===== config.mk =====
export PLATFORM = asap7
export DESIGN_NAME = radix4_mult_seq
export DESIGN_NICKNAME = d
export VERILOG_FILES = /design/src/rtl/radix4_mult_pkg.sv /design/src/rtl/radix4_mult_seq_op_fifo.sv /design/src/rtl/radix4_mult_seq.sv
export SDC_FILE = /design/constraint.sdc
export NUM_CORES = 1
export LEC_CHECK = 0
export BUFFER_PORTS_ARGS = -buffer_cell BUFx2_ASAP7_75t_R
export CAP_MARGIN = 40
export CORE_UTILIZATION = 56
export CORNER = WC
export DETAILED_ROUTE_END_ITERATION = 10
export PLACE_DENSITY = 0.84
export SYNTH_ARGS = -nofsm -noshare
export SYNTH_HDL_FRONTEND = slang
export SYNTH_SLANG_ARGS = --single-unit

===== constraint.sdc =====
# times in ps, capacitances in fF
create_clock -name CLK -period 418 [get_ports CLK]
set_input_delay 20.9 -clock CLK [delete_from_list [all_inputs] [get_ports CLK]]
set_output_delay 20.9 -clock CLK [all_outputs]
set_load 0.5 [all_outputs]

===== src/rtl/radix4_mult_pkg.sv =====
// ============================================================================
//  Module      : radix4_mult_pkg
//  Description : Shared types and constants for the radix-4 multiplier sequencer.
//  Revision    : 1.0 - initial release
// ============================================================================
`default_nettype none

package radix4_mult_pkg;

    localparam int BEATS     = 16;
    localparam int OP_W      = 32;
    localparam int PROD_W    = 64;
    localparam int DEF_TAG_W = 4;

    typedef enum logic [1:0] {
        IDLE  = 2'd0,
        CLEAR = 2'd1,
        RUN   = 2'd2,
        WAIT  = 2'd3
    } seq_state_e;

    typedef struct packed {
        logic [OP_W-1:0]      a;
        logic [OP_W-1:0]      b;
        logic [DEF_TAG_W-1:0] tag;
    } op_entry_t;

endpackage

`default_nettype wire


===== src/rtl/radix4_mult_seq_op_fifo.sv =====
// ============================================================================
//  Module      : op_fifo
//  Description : Synchronous operand FIFO with wrap-bit pointers.
//  Revision    : 1.0 - initial release
// ============================================================================
`default_nettype none

module op_fifo
    import radix4_mult_pkg::*;
#(
    parameter int DEPTH = 2
) (
    input  logic      CLK,
    input  logic      rst_n,
    input  logic      push,
    input  op_entry_t wr_data,
    input  logic      pop,
    output op_entry_t rd_data,
    output logic      full,
    output logic      empty
);

    localparam int AW = $clog2(DEPTH);

    op_entry_t      r_mem [DEPTH];
    logic [AW:0]    r_wr_ptr;
    logic [AW:0]    r_rd_ptr;
    logic           w_push;
    logic           w_pop;

    assign empty  = (r_wr_ptr == r_rd_ptr);
    assign full   = (r_wr_ptr[AW] != r_rd_ptr[AW]) &&
                    (r_wr_ptr[AW-1:0] == r_rd_ptr[AW-1:0]);
    // A pop in the same cycle frees the head slot, so a push at full is legal then.
    assign w_push  = push & (~full | pop);
    assign w_pop   = pop & ~empty;
    assign rd_data = r_mem[r_rd_ptr[AW-1:0]];

    always_ff @(posedge CLK) begin
        if (!rst_n) begin
            r_wr_ptr <= '0;
            r_rd_ptr <= '0;
        end else begin
            if (w_push) begin
                r_wr_ptr <= r_wr_ptr + 1'b1;
            end
            if (w_pop) begin
                r_rd_ptr <= r_rd_ptr + 1'b1;
            end
        end
    end

    always_ff @(posedge CLK) begin
        if (w_push) begin
            r_mem[r_wr_ptr[AW-1:0]] <= wr_data;
        end
    end

endmodule

`default_nettype wire


===== src/rtl/radix4_mult_seq.sv =====
// ============================================================================
//  Module      : radix4_mult_seq
//  Description : Issue/collect sequencer around the 16-beat radix-4 Booth multiplier.
//  Revision    : 1.0 - initial release
// ============================================================================
`default_nettype none

module radix4_mult_seq
    import radix4_mult_pkg::*;
#(
    parameter int FIFO_DEPTH = 2,
    parameter int TAG_W      = DEF_TAG_W,
    parameter int BEATS      = radix4_mult_pkg::BEATS
) (
    input  logic              CLK,
    input  logic              rst_n,
    input  logic              in_valid,
    output logic              in_ready,
    input  logic [31:0]       in_a,
    input  logic [31:0]       in_b,
    input  logic [TAG_W-1:0]  in_tag,
    output logic              mul_rst_n,
    output logic              mul_valid_in,
    output logic [31:0]       mul_a,
    output logic [31:0]       mul_b,
    input  logic              mul_valid_out,
    input  logic [63:0]       mul_c,
    output logic              out_valid,
    input  logic              out_ready,
    output logic [63:0]       out_c,
    output logic [TAG_W-1:0]  out_tag,
    output logic              busy,
    output logic              err
);

    localparam int                BW          = $clog2(BEATS);
    localparam logic [BW-1:0]     c_last_beat = BW'(BEATS - 1);

    // The FIFO entry type carries a package-fixed tag width.
    if (TAG_W != DEF_TAG_W) begin : g_tag_w_chk
        $error("TAG_W must equal radix4_mult_pkg::DEF_TAG_W");
    end

    seq_state_e          r_state;
    logic [BW-1:0]       r_beat;
    logic [31:0]         r_mul_a;
    logic [31:0]         r_mul_b;
    logic [TAG_W-1:0]    r_tag;
    logic                r_first;
    logic                r_err;
    logic                r_out_valid;
    logic [63:0]         r_out_c;
    logic [TAG_W-1:0]    r_out_tag;

    op_entry_t           w_wr_entry;
    op_entry_t           w_head;
    logic                w_full;
    logic                w_empty;
    logic                w_push;
    logic                w_pop;
    logic                w_out_free;
    logic                w_lost;
    logic                w_capture;

    assign w_wr_entry = '{a: in_a, b: in_b, tag: in_tag};
    assign in_ready   = rst_n & ~w_full;
    assign w_push     = in_valid & in_ready;
    assign w_pop      = (r_state == IDLE) & ~w_empty;

    op_fifo #(
        .DEPTH   (FIFO_DEPTH)
    ) u_op_fifo (
        .CLK     (CLK),
        .rst_n   (rst_n),
        .push    (w_push),
        .wr_data (w_wr_entry),
        .pop     (w_pop),
        .rd_data (w_head),
        .full    (w_full),
        .empty   (w_empty)
    );

    // The product is only guaranteed on the first WAIT cycle; later cycles are a backpressure hold.
    assign w_out_free = ~r_out_valid | out_ready;
    assign w_lost     = (r_state == WAIT) & r_first & ~mul_valid_out;
    assign w_capture  = (r_state == WAIT) & ~w_lost & w_out_free;

    always_ff @(posedge CLK) begin
        if (!rst_n) begin
            r_state <= IDLE;
            r_beat  <= '0;
            r_mul_a <= '0;
            r_mul_b <= '0;
            r_tag   <= '0;
            r_first <= 1'b0;
            r_err   <= 1'b0;
        end else begin
            case (r_state)
                IDLE: begin
                    if (!w_empty) begin
                        r_mul_a <= w_head.a;
                        r_mul_b <= w_head.b;
                        r_tag   <= w_head.tag;
                        r_state <= CLEAR;
                    end
                end
                CLEAR: begin
                    r_beat  <= '0;
                    r_state <= RUN;
                end
                RUN: begin
                    r_beat <= r_beat + 1'b1;
                    if (r_beat == c_last_beat) begin
                        r_first <= 1'b1;
                        r_state <= WAIT;
                    end
                end
                WAIT: begin
                    r_first <= 1'b0;
                    if (w_lost) begin
                        r_err   <= 1'b1;
                        r_state <= IDLE;
                    end else if (w_capture) begin
                        r_state <= IDLE;
                    end
                end
                default: r_state <= IDLE;
            endcase
        end
    end

    always_ff @(posedge CLK) begin
        if (!rst_n) begin
            r_out_valid <= 1'b0;
            r_out_c     <= '0;
            r_out_tag   <= '0;
        end else if (w_capture) begin
            r_out_valid <= 1'b1;
            r_out_c     <= mul_c;
            r_out_tag   <= r_tag;
        end else if (out_ready) begin
            r_out_valid <= 1'b0;
        end
    end

    assign mul_rst_n    = rst_n & (r_state != CLEAR);
    assign mul_valid_in = (r_state == RUN);
    assign mul_a        = r_mul_a;
    assign mul_b        = r_mul_b;
    assign out_valid    = r_out_valid;
    assign out_c        = r_out_c;
    assign out_tag      = r_out_tag;
    assign busy         = ~w_empty | (r_state != IDLE);
    assign err          = r_err;

endmodule

`default_nettype wire


==> results.yml, run 1 <==
global_routing:
  grt_max_degree: 82
  track_usage_pct: 12.6
  grt_pass1_wl_um: 6500
  grt_pass1_vias: 13300
  grt_overflow_total: 0
synth:
  synth-simple-area-share_pct: 18.2
  syn_area_per_cell_sq_um: 0.126
  yosysWarnings: 1
  synthAdderAreaFrac_pct: 0
  syn_inst: 1401
  ys_ff_latch: 285
  syn-cell-area_sq_um: 176
  synth-xor-area-share_pct: 0.730
  synth_nets: 1538
  synth_compound_area_share_pct: 21.3
  yosys.cell_types.count: 22
  ys_seq_area_share_pct: 47.3
  synth_comb_area_leader: "compound AO/OA/AOI/OAI gates"
placement:
  port_buffers: 274
  dp_hpwl_um: 2260
  placed_cell_area_sq_um: 192
  dp.cells: 1689
  gp_congestion: 0.564
  place_ws_ps: 2.77
drt:
  vias_per_cell: 6.48
  vias: 14700
  drt-pass1-iter-count: 4
  route.antenna.remaining_nets: 0
  drt-total-wl_um: 4630
  avgRoutedWirePerCell_um: 2.05
  route.detailed.drc: 0
  first_iter_violations: 393
setup_path:
  end_kind: "primary output"
  cp_num_cells: 4
  reg2reg_from: "u_op_fifo.r_rd_ptr[1]"
  path_buf_inv: 3
  critPathTopFamily: "buffers and inverters"
  worstPathRequired_ps: 397
  start_kind: "flip-flop"
  slowest_stage: "DFFHQNx1"
  cp.arrival_ps: 399
  cp-startpoint: "r_state[0]"
  worstPathMaxFanout: 11
  worst-setup-path-type: "flip-flop to primary output"
  r2r_cells: 5
  slowest_delay_ps: 97
  crit_chain: "BUFx2 -> AND4x1 -> INVx1 -> BUFx3"
sta:
  rsz0062_at_grt: "yes"
  hold_viol: 0
  slew-limit-headroom_pct: 48.6
  clock_skew_ps: 12.9
  final-setup-viol-count: 2
  setup_slack_ps: -2.39
  fin_tns_setup_ps: -3.46
  whs_ps: 5.30
  tightestPinTransition_ps: 164
  timing.fmax_mhz: 2380
  slew_violations: 0
  min_period_over_period_pct: 101
  fin_crit_ps: 420
floorplan:
  io_pins: 275
  start_util_pct: 56.7
  die_w_um: 19.7
  die_h_um: 19.7
  die_area_sq_um: 389
  fp-row-count: 65
  core_sq_um: 310
final_layout:
  fin_area_sq_um: 240
  layout-drive-gt1-share_pct: 53.0
  fill_cells: 1207
  n_antenna_cell: 0
  final_util_pct: 77.4
  nets: 2242
  area_growth_pct: 36.4
  fin_cells: 2261
outcome:
  violations: "negative setup slack"
  outcome: "finished, violations left"
power:
  p_leak_nw: 3240
  powerDensity_nw_per_um2: 11600
  fin_total_pwr_mw: 2.77
  peakVddDrop_mv: 5.97
clocking:
  cts_tree: "built"
  clockBufferDepth: 3
  clkSinkCount: 285
  insertion_delay_ps: 139
  cts-root-buf: "BUFx4"
  clkSlewWorstSetupHoldPaths_ps: 22
  numCtsBuffers: 37
  htreeDepth: 2
worst_hold_path:
  whs_path_depth: 5
  hold_path.class: "input pin to flip-flop"
  hp-start: "in_a[16]"
job:
  drv_cap: 0
## final timing paths
check / to / slack [ps]
worst max-delay path: busy / -2
worst min-delay path: u_op_fifo.r_mem[0][52] / 5
worst max register to register: mul_b[30] / -1
worst min register to register: err / 102
## layer usage
layer	up-vias	global-route usage, %	routed length (um)
M1	5781	-	-
M2	7590	27.5	1520
M3	1072	26.9	2360
M4	201	3.20	539
M5	6	3.69	208
M6	0	0	3
M7	-	0	0
## cell type report
class / count / area, sq um / share of cell area, %
inverters: 216 / 9.49 / 3.96
well taps: 130 / 3.79 / 1.58
flip-flops and latches: 285 / 83.1 / 34.7
clock buffers: 62 / 9.62 / 4.01
repair buffers: 828 / 62.6 / 26.1
multi-input cells: 737 / 70.7 / 29.5
clock inverters: 3 / 0.496 / 0.207
## synthesized netlist by cell type
cell type,n,area (sq um)
XNOR2x2,5,0.802
OA211x2,143,16.7
AOI211x1,2,0.350
BUFx2,143,10.4
NOR2x1,209,18.3
AO21x1,137,12.0
AND3x1,3,0.262
BUFx4f,1,0.117
XOR2x2,3,0.481
OR4x1,2,0.204
BUFx6f,6,0.875
AOI21x1,4,0.467
OR3x1,5,0.437
OA21x2,76,7.76
OR2x2,2,0.175
BUFx3,13,1.14
NAND2x1,136,11.9
INVx1,216,9.45
DFFHQNx1,285,83.1
AND2x2,6,0.525
AND4x1,2,0.204
OAI21x1,2,0.233
## registers in the layout, summed over array words and instances, names as in the netlist, 2 cells and up
register            count
u_op_fifo.r_mem       136
out_c                  64
mul_a                  32
mul_b                  32
out_tag                 4
r_beat                  4
r_tag                   4
r_state                 2
u_op_fifo.r_rd_ptr      2
u_op_fifo.r_wr_ptr      2
## cells in the final DEF (no fill, tap or decap)
| cell type | n |
|---|---|
| BUFx2 | 802 |
| NAND2x1 | 136 |
| DFFHQNx1 | 285 |
| BUFx10 | 7 |
| BUFx6f | 12 |
| INVx3 | 2 |
| AND2x2 | 6 |
| OAI21x1 | 2 |
| OA21x2 | 76 |
| BUFx12f | 3 |
| BUFx24 | 2 |
| BUFx5 | 4 |
| XNOR2x2 | 5 |
| BUFx4 | 6 |
| AOI21x1 | 4 |
| XOR2x2 | 3 |
| BUFx3 | 12 |
| BUFx8 | 32 |
| OA211x2 | 143 |
| CKINVDCx6p67 | 1 |
| INVx1 | 215 |
| AO21x1 | 137 |
| AND4x1 | 2 |
| OR2x2 | 2 |
| AOI211x1 | 2 |
| OR3x1 | 5 |
| INVx4 | 1 |
| OR4x1 | 2 |
| NOR2x1 | 209 |
| AND3x1 | 3 |
| BUFx4f | 10 |
## cells by family (layout without fill, tap and decap cells)
family,Yosys count,count (layout)
AOI/OAI and AO/OA,364,364
xor gates and xnor gates,8,8
buffers and inverters,379,1109
DFF,285,285
and+or+nand+nor,365,365
## worst min-delay path: cells and delay by family
| kind | cells | cell delay [ps] |
|---|---|---|
| buf+inv | 4 | 107 |
| compound gates | 1 | 31 |
## power breakdown
| group | internal, mW | total, mW | switching, mW |
|---|---|---|---|
| sequential | 1.04 | 1.22 | 0.175 |
| clock | 0.341 | 0.574 | 0.233 |
| combinational | 0.558 | 0.982 | 0.421 |
| total | 1.94 | 2.77 | 0.829 |
## repair_timing
item	in CTS	in global routing
endpoints found under the setup margin	4	87
gates resized for setup	6	25
hold endpoints to repair	205	52
setup buffers	3	3
hold buffers	354	147
pin swaps	1	5
(Power assumes the default switching activity.)
==> inputs of run 2 (changes only) <==
- clock period: 418 -> 440 ps (I/O delays scaled with it)
==> run 2 against run 1 <==
Net effect:
- the run now ends clean
- sequential power decreased by 5%
- largest cell class unchanged
- die area unchanged
- combinational power decreased by 3.7%
- flip-flop and latch count unchanged
- critical path depth increased by 2
==> results.yml, run 2 (synthesized netlist as in run 1, its figures left out) <==
setup_path:
  crit_chain: "NOR2x1 -> OR4x1 -> BUFx6f -> NAND2x1 -> OA211x2 -> BUFx2"
  worstPathMaxFanout: 68
  end_kind: "flip-flop"
  start_kind: "flip-flop"
  cp.arrival_ps: 545
  slowest_delay_ps: 91
  worst-setup-path-type: "flip-flop to flip-flop"
  slowest_stage: "DFFHQNx1"
  worstPathRequired_ps: 551
sta:
  rsz0062_at_grt: "yes"
  timing.fmax_mhz: 2300
  slew-limit-headroom_pct: 36.6
  tightestPinTransition_ps: 203
  clock_skew_ps: 9.44
  whs_ps: 5.68
  slew_violations: 0
  min_period_over_period_pct: 98.7
  fin_crit_ps: 434
  hold_viol: 0
  setup_slack_ps: 5.85
  final-setup-viol-count: 0
final_layout:
  layout-drive-gt1-share_pct: 53.0
  layout_commonest_cell: "BUFx2"
  area_growth_pct: 35.3
  n_antenna_cell: 0
  largest_reg_flops: 136
  final_util_pct: 76.8
  fin_cells: 2264
  nets: 2252
  final_cell_mix: "BUFx2 (823), DFFHQNx1 (285), INVx1 (215), NOR2x1 (209), OA211x2 (143)"
worst_hold_path:
  hold_path.class: "input pin to flip-flop"
clocking:
  cts_setup_buffers: 0
  clkSinkCount: 285
  clockBufferDepth: 3
  clkSlewWorstSetupHoldPaths_ps: 22
  cts-root-buf: "BUFx4"
  cts_tree: "built"
  htreeDepth: 2
  insertion_delay_ps: 135
  numCtsBuffers: 36
floorplan:
  io_pins: 275
  start_util_pct: 56.7
  die_h_um: 19.7
  die_area_sq_um: 389
  core_sq_um: 310
  fp-row-count: 65
  die_w_um: 19.7
global_routing:
  grtUsagem3_pct: 25.2
  grt_busiest_layer: "M2"
  grt_max_degree: 69
  m2_usage_pct: 26.7
  track_usage_pct: 12.2
  grt_util_m4_pct: 3.85
  grt_overflow_total: 0
  grt_pass1_vias: 13000
  grt_pass1_wl_um: 6270
drt:
  drt-pass1-iter-count: 4
  route.antenna.remaining_nets: 0
  first_iter_violations: 409
  drt-total-wl_um: 4480
  avgRoutedWirePerCell_um: 1.98
  vias_per_cell: 6.51
  route.detailed.drc: 0
  vias: 14700
power:
  p_leak_nw: 3210
  peakVddDrop_mv: 4.66
  fin_total_pwr_mw: 2.58
  powerDensity_nw_per_um2: 10800
outcome:
  outcome: "finished clean"
placement:
  place_ws_ps: 17.3
  port_buffers: 274
  dp_hpwl_um: 2300
  gp_congestion: 0.570
  dp.cells: 1677
job:
  drv_cap: 0
run 2: worst max-delay path, delay by kind of cell, from the launching register on:
family,cells,cell delay [ps]
compound gates,1,48
buf+inv,2,92
simple gates,3,150
flops,1,91
run 2: repair_timing:
item / in CTS / in global routing
hold endpoints to repair: 205 / 75
pin swaps: 0 / 1
endpoints found under the setup margin: 1 / 44
hold buffers: 348 / 182
gates resized for setup: 1 / 12
run 2: final timing paths:
path,start,end,slack [ps],cells after the start
setup / recovery,r_first,out_c[20],6,6
hold / removal,in_a[19],u_op_fifo.r_mem[1][55],6,5
setup reg to reg,r_first,out_c[20],6,6
hold reg to reg,r_first,r_first,95,1
run 2: per-stage QoR:
step	TNS, ps	instance area, sq um
2_1_floorplan	0	176
3_3_place_gp	0	191
3_5_place_dp	0	191
4_1_cts	0	225
5_1_grt	-11.6	238
6_report	0	238
run 2: final cells by class:
| class | instances | area, sq um |
|---|---|---|
| sequential | 285 | 83.1 |
| inverter | 216 | 9.49 |
| fill | 1217 | 71.9 |
| tap | 130 | 3.79 |
| timing repair buffer | 839 | 62.7 |
| clock buffer | 55 | 7.99 |
| clock inverter | 2 | 0.190 |
| multi-input combinational | 737 | 70.7 |
run 2: metal layers:
metal | routed length (um) | vias up
M1 | - | 5794
M2 | 1500 | 7611
M3 | 2210 | 1124
M4 | 571 | 216
M5 | 195 | 4
M6 | 3 | 0
M7 | 0 | -
run 2: where the power goes:
part	internal (mW)	switching (mW)	leakage, nW
combinational	0.540	0.404	2270
sequential	0.991	0.166	798
clock	0.262	0.210	147
==> inputs of run 3 (changes only) <==
- CORE_UTILIZATION: 56 -> 57
- SYNTH_HIERARCHICAL: not set -> 1
- SYNTH_MINIMUM_KEEP_SIZE: not set -> 0
- TNS_END_PERCENT: not set -> 10
==> run 3 against run 2 <==
Net effect:
- via count up 5.7%
- design area is 3.1% higher
- non-clock buffer count is 66 lower
- total power is 30% lower
- routed wire length increased by 5.7%
- critical endpoint is now u_op_fifo/r_mem[0][52]
- sequential power down 27%
- clock skew grew 0.17 ps
- first-iteration DRC count down 16%
- die area is 8.3% higher
- flip-flop and latch count increased by 1
- synthesized area is 11% higher
- utilization down 4.4 points
- the run now ends with negative setup slack unresolved
==> results.yml, run 3 <==
setup_path:
  worstPathRequired_ps: 547
  worst-setup-path-type: "flip-flop to flip-flop"
  reg2reg_slack_ps: -18
  r2r_cells: 9
  critPathTopFamily: "simple AND/OR/NAND/NOR gates"
  reg2reg_from: "u_op_fifo/r_wr_ptr[1]"
  worstPathMaxFanout: 10
  slowest_stage: "DFFHQNx1"
  end_kind: "flip-flop"
  reg2reg_to: "u_op_fifo/r_mem[0][52]"
  path_buf_inv: 3
  cp_common_cell: "AND2x4"
  start_kind: "flip-flop"
  cp.arrival_ps: 565
  crit_chain: "XOR2x2 -> AND2x4 -> INVx3 -> AND3x4 -> AND2x4 -> OA31x2 -> BUFx6f -> BUFx12f -> OAI22x1"
  slowest_delay_ps: 96
sta:
  final-setup-viol-count: 61
  whs_ps: 4.94
  fin_crit_ps: 458
  clock_skew_ps: 9.61
  min_period_over_period_pct: 104
  setup_slack_ps: -18.1
  timing.fmax_mhz: 2180
  slew-limit-headroom_pct: 20.2
  slew_violations: 0
  hold_viol: 0
  rsz0062_at_grt: "yes"
  tightestPinTransition_ps: 255
final_layout:
  n_antenna_cell: 0
  area_growth_pct: 25.4
  multi_input_area_sq_um: 80.0
  final_cell_mix: "BUFx2 (743), DFFHQNx1 (285), INVx1 (220), NAND2x1 (204), OA211x2 (142)"
  layout-drive-gt1-share_pct: 52.7
  seqCellArea_sq_um: 83.4
  fin_cells: 2227
  nets: 2207
  layout_commonest_cell: "BUFx2"
  largest_reg_flops: 136
  fill_cells: 1428
worst_hold_path:
  hp-start: "in_a[5]"
  hold_path.class: "input pin to flip-flop"
  holdPathEnd: "u_op_fifo/r_mem[0][41]"
  whs_path_depth: 6
clocking:
  htreeDepth: 2
  cts-root-buf: "BUFx4"
  clockBufferDepth: 3
  insertion_delay_ps: 136
  numCtsBuffers: 36
  clkSinkCount: 286
  clkSlewWorstSetupHoldPaths_ps: 22
  cts_tree: "built"
placement:
  place_ws_ps: -14.3
  gp_congestion: 0.550
  dp.cells: 1729
  dp_hpwl_um: 2640
  port_buffers: 274
power:
  p_leak_nw: 3270
  powerDensity_nw_per_um2: 7340
  peakVddDrop_mv: 2.58
  fin_total_pwr_mw: 1.80
synth:
  syn_area_per_cell_sq_um: 0.128
  synth_nets: 1660
  synth_top_cell_by_area: "DFFHQNx1"
  yosysWarnings: 33
  syn_inst: 1523
  yosysTopAreaCellShare_pct: 42.6
  yosys.cell_types.count: 32
  async_flop_share_pct: 0
  syn-cell-area_sq_um: 196
  ys_seq_area_share_pct: 42.6
  synthTopCellsByArea: "DFFHQNx1 (43%), NAND2x1 (9.2%), OA211x2 (8.5%)"
  synth_most_common_cell: "DFFHQNx1"
  ys_ff_latch: 286
  synth_top_cells_by_count: "DFFHQNx1 (286), INVx1 (223), NAND2x1 (205)"
  synth_ff_type: "DFFHQNx1"
drt:
  route.detailed.drc: 0
  drt-pass1-iter-count: 6
  vias: 15600
  avgRoutedWirePerCell_um: 2.13
  vias_per_cell: 7.00
  first_iter_violations: 343
  drt-total-wl_um: 4740
  route.antenna.remaining_nets: 0
floorplan:
  start_util_pct: 57.7
  die_w_um: 20.5
  die_area_sq_um: 421
  io_pins: 275
  fp-row-count: 68
  core_sq_um: 339
  die_h_um: 20.5
global_routing:
  grt_max_degree: 148
  grt_util_m4_pct: 3.22
  grt_overflow_total: 0
  grt_pass1_wl_um: 7110
  grtUsagem3_pct: 25.8
  track_usage_pct: 12.5
  m2_usage_pct: 29.1
  grt_busiest_layer: "M2"
  grt_pass1_vias: 14200
outcome:
  violations: "negative setup slack"
  outcome: "finished, violations left"
job:
  drv_cap: 0
## run 3: cell count changes after synthesis, moves of 41 or more
cell / delta
AND3x1: +75
AO21x1: -134
AO22x1: +48
BUFx2: +41
BUFx3: +42
NAND2x1: +69
NOR2x1: -201
OAI22x1: +67
OR3x1: +65
## run 3: layout make-up
class | instances | share of cell area, %
flip-flops and latches | 286 | 34.0
repair buffers | 773 | 24.3
clock buffers | 57 | 3.38
well taps | 136 | 1.62
multi-input cells | 750 | 32.6
clock inverters | 2 | 0.0594
inverters | 223 | 4.01
## run 3: how the worst max path moves through the flow
stage / from / endpoint / slack, ps / depth (start not counted)
2_1_floorplan: u_op_fifo/r_rd_ptr[0] / u_op_fifo/r_mem[1][47] / -100 / 12
3_3_place_gp: u_op_fifo/r_rd_ptr[1] / u_op_fifo/r_mem[0][16] / -4 / 8
3_5_place_dp: u_op_fifo/r_wr_ptr[0] / u_op_fifo/r_wr_ptr[1] / -14 / 7
4_1_cts: u_op_fifo/r_rd_ptr[1] / busy / -12 / 6
5_1_grt: u_op_fifo/r_wr_ptr[1] / busy / -27 / 6
6_report: u_op_fifo/r_wr_ptr[1] / u_op_fifo/r_mem[0][52] / -18 / 9
## run 3: kinds of logic (layout without fill, tap and decap cells)
logic type | count (synthesis) | in the layout | synth area share [%]
buffers and inverters | 487 | 1055 | 16.7
flip-flops | 286 | 286 | 42.6
AO/OA/AOI/OAI | 365 | 365 | 23.2
XOR/XNOR | 4 | 4 | 0.328
AND/OR/NAND/NOR | 381 | 381 | 17.2
## run 3: power by group
part	internal, mW	switching [mW]	total, mW
clock network	0.272	0.209	0.481
logic	0.257	0.207	0.466
registers	0.798	0.0536	0.852
## run 3: per-stage QoR
step	area, sq um	setup TNS, ps	util (%)
floorplan	197	-12415	-
global placement	203	-134	60.0
detailed placement	203	-692	60.0
CTS	239	-214	70.4
global route	245	-893	72.3
finish	245	-551	72.3
## run 3: what timing repair did
action	CTS	global route
resized for setup	14	12
hold buffers	359	76
setup endpoints to repair	73	127
setup buffers	1	2
endpoints found under the hold margin	210	112
pin swaps	0	3
## run 3: worst register-to-register path, delay by kind of cell (launching register included)
family	cells	stage delay, ps
AO/OA/AOI/OAI	2	80
flip-flops	1	96
buffers and inverters	3	86
AND/OR/NAND/NOR	3	104
XOR/XNOR	1	65
## run 3: routing by layer
| metal | vias up | routed length [um] |
|---|---|---|
| M7 | - | 0 |
| M6 | 0 | 0 |
| M5 | 0 | 158 |
| M4 | 186 | 555 |
| M3 | 1263 | 2360 |
| M2 | 8130 | 1660 |
| M1 | 6010 | - |
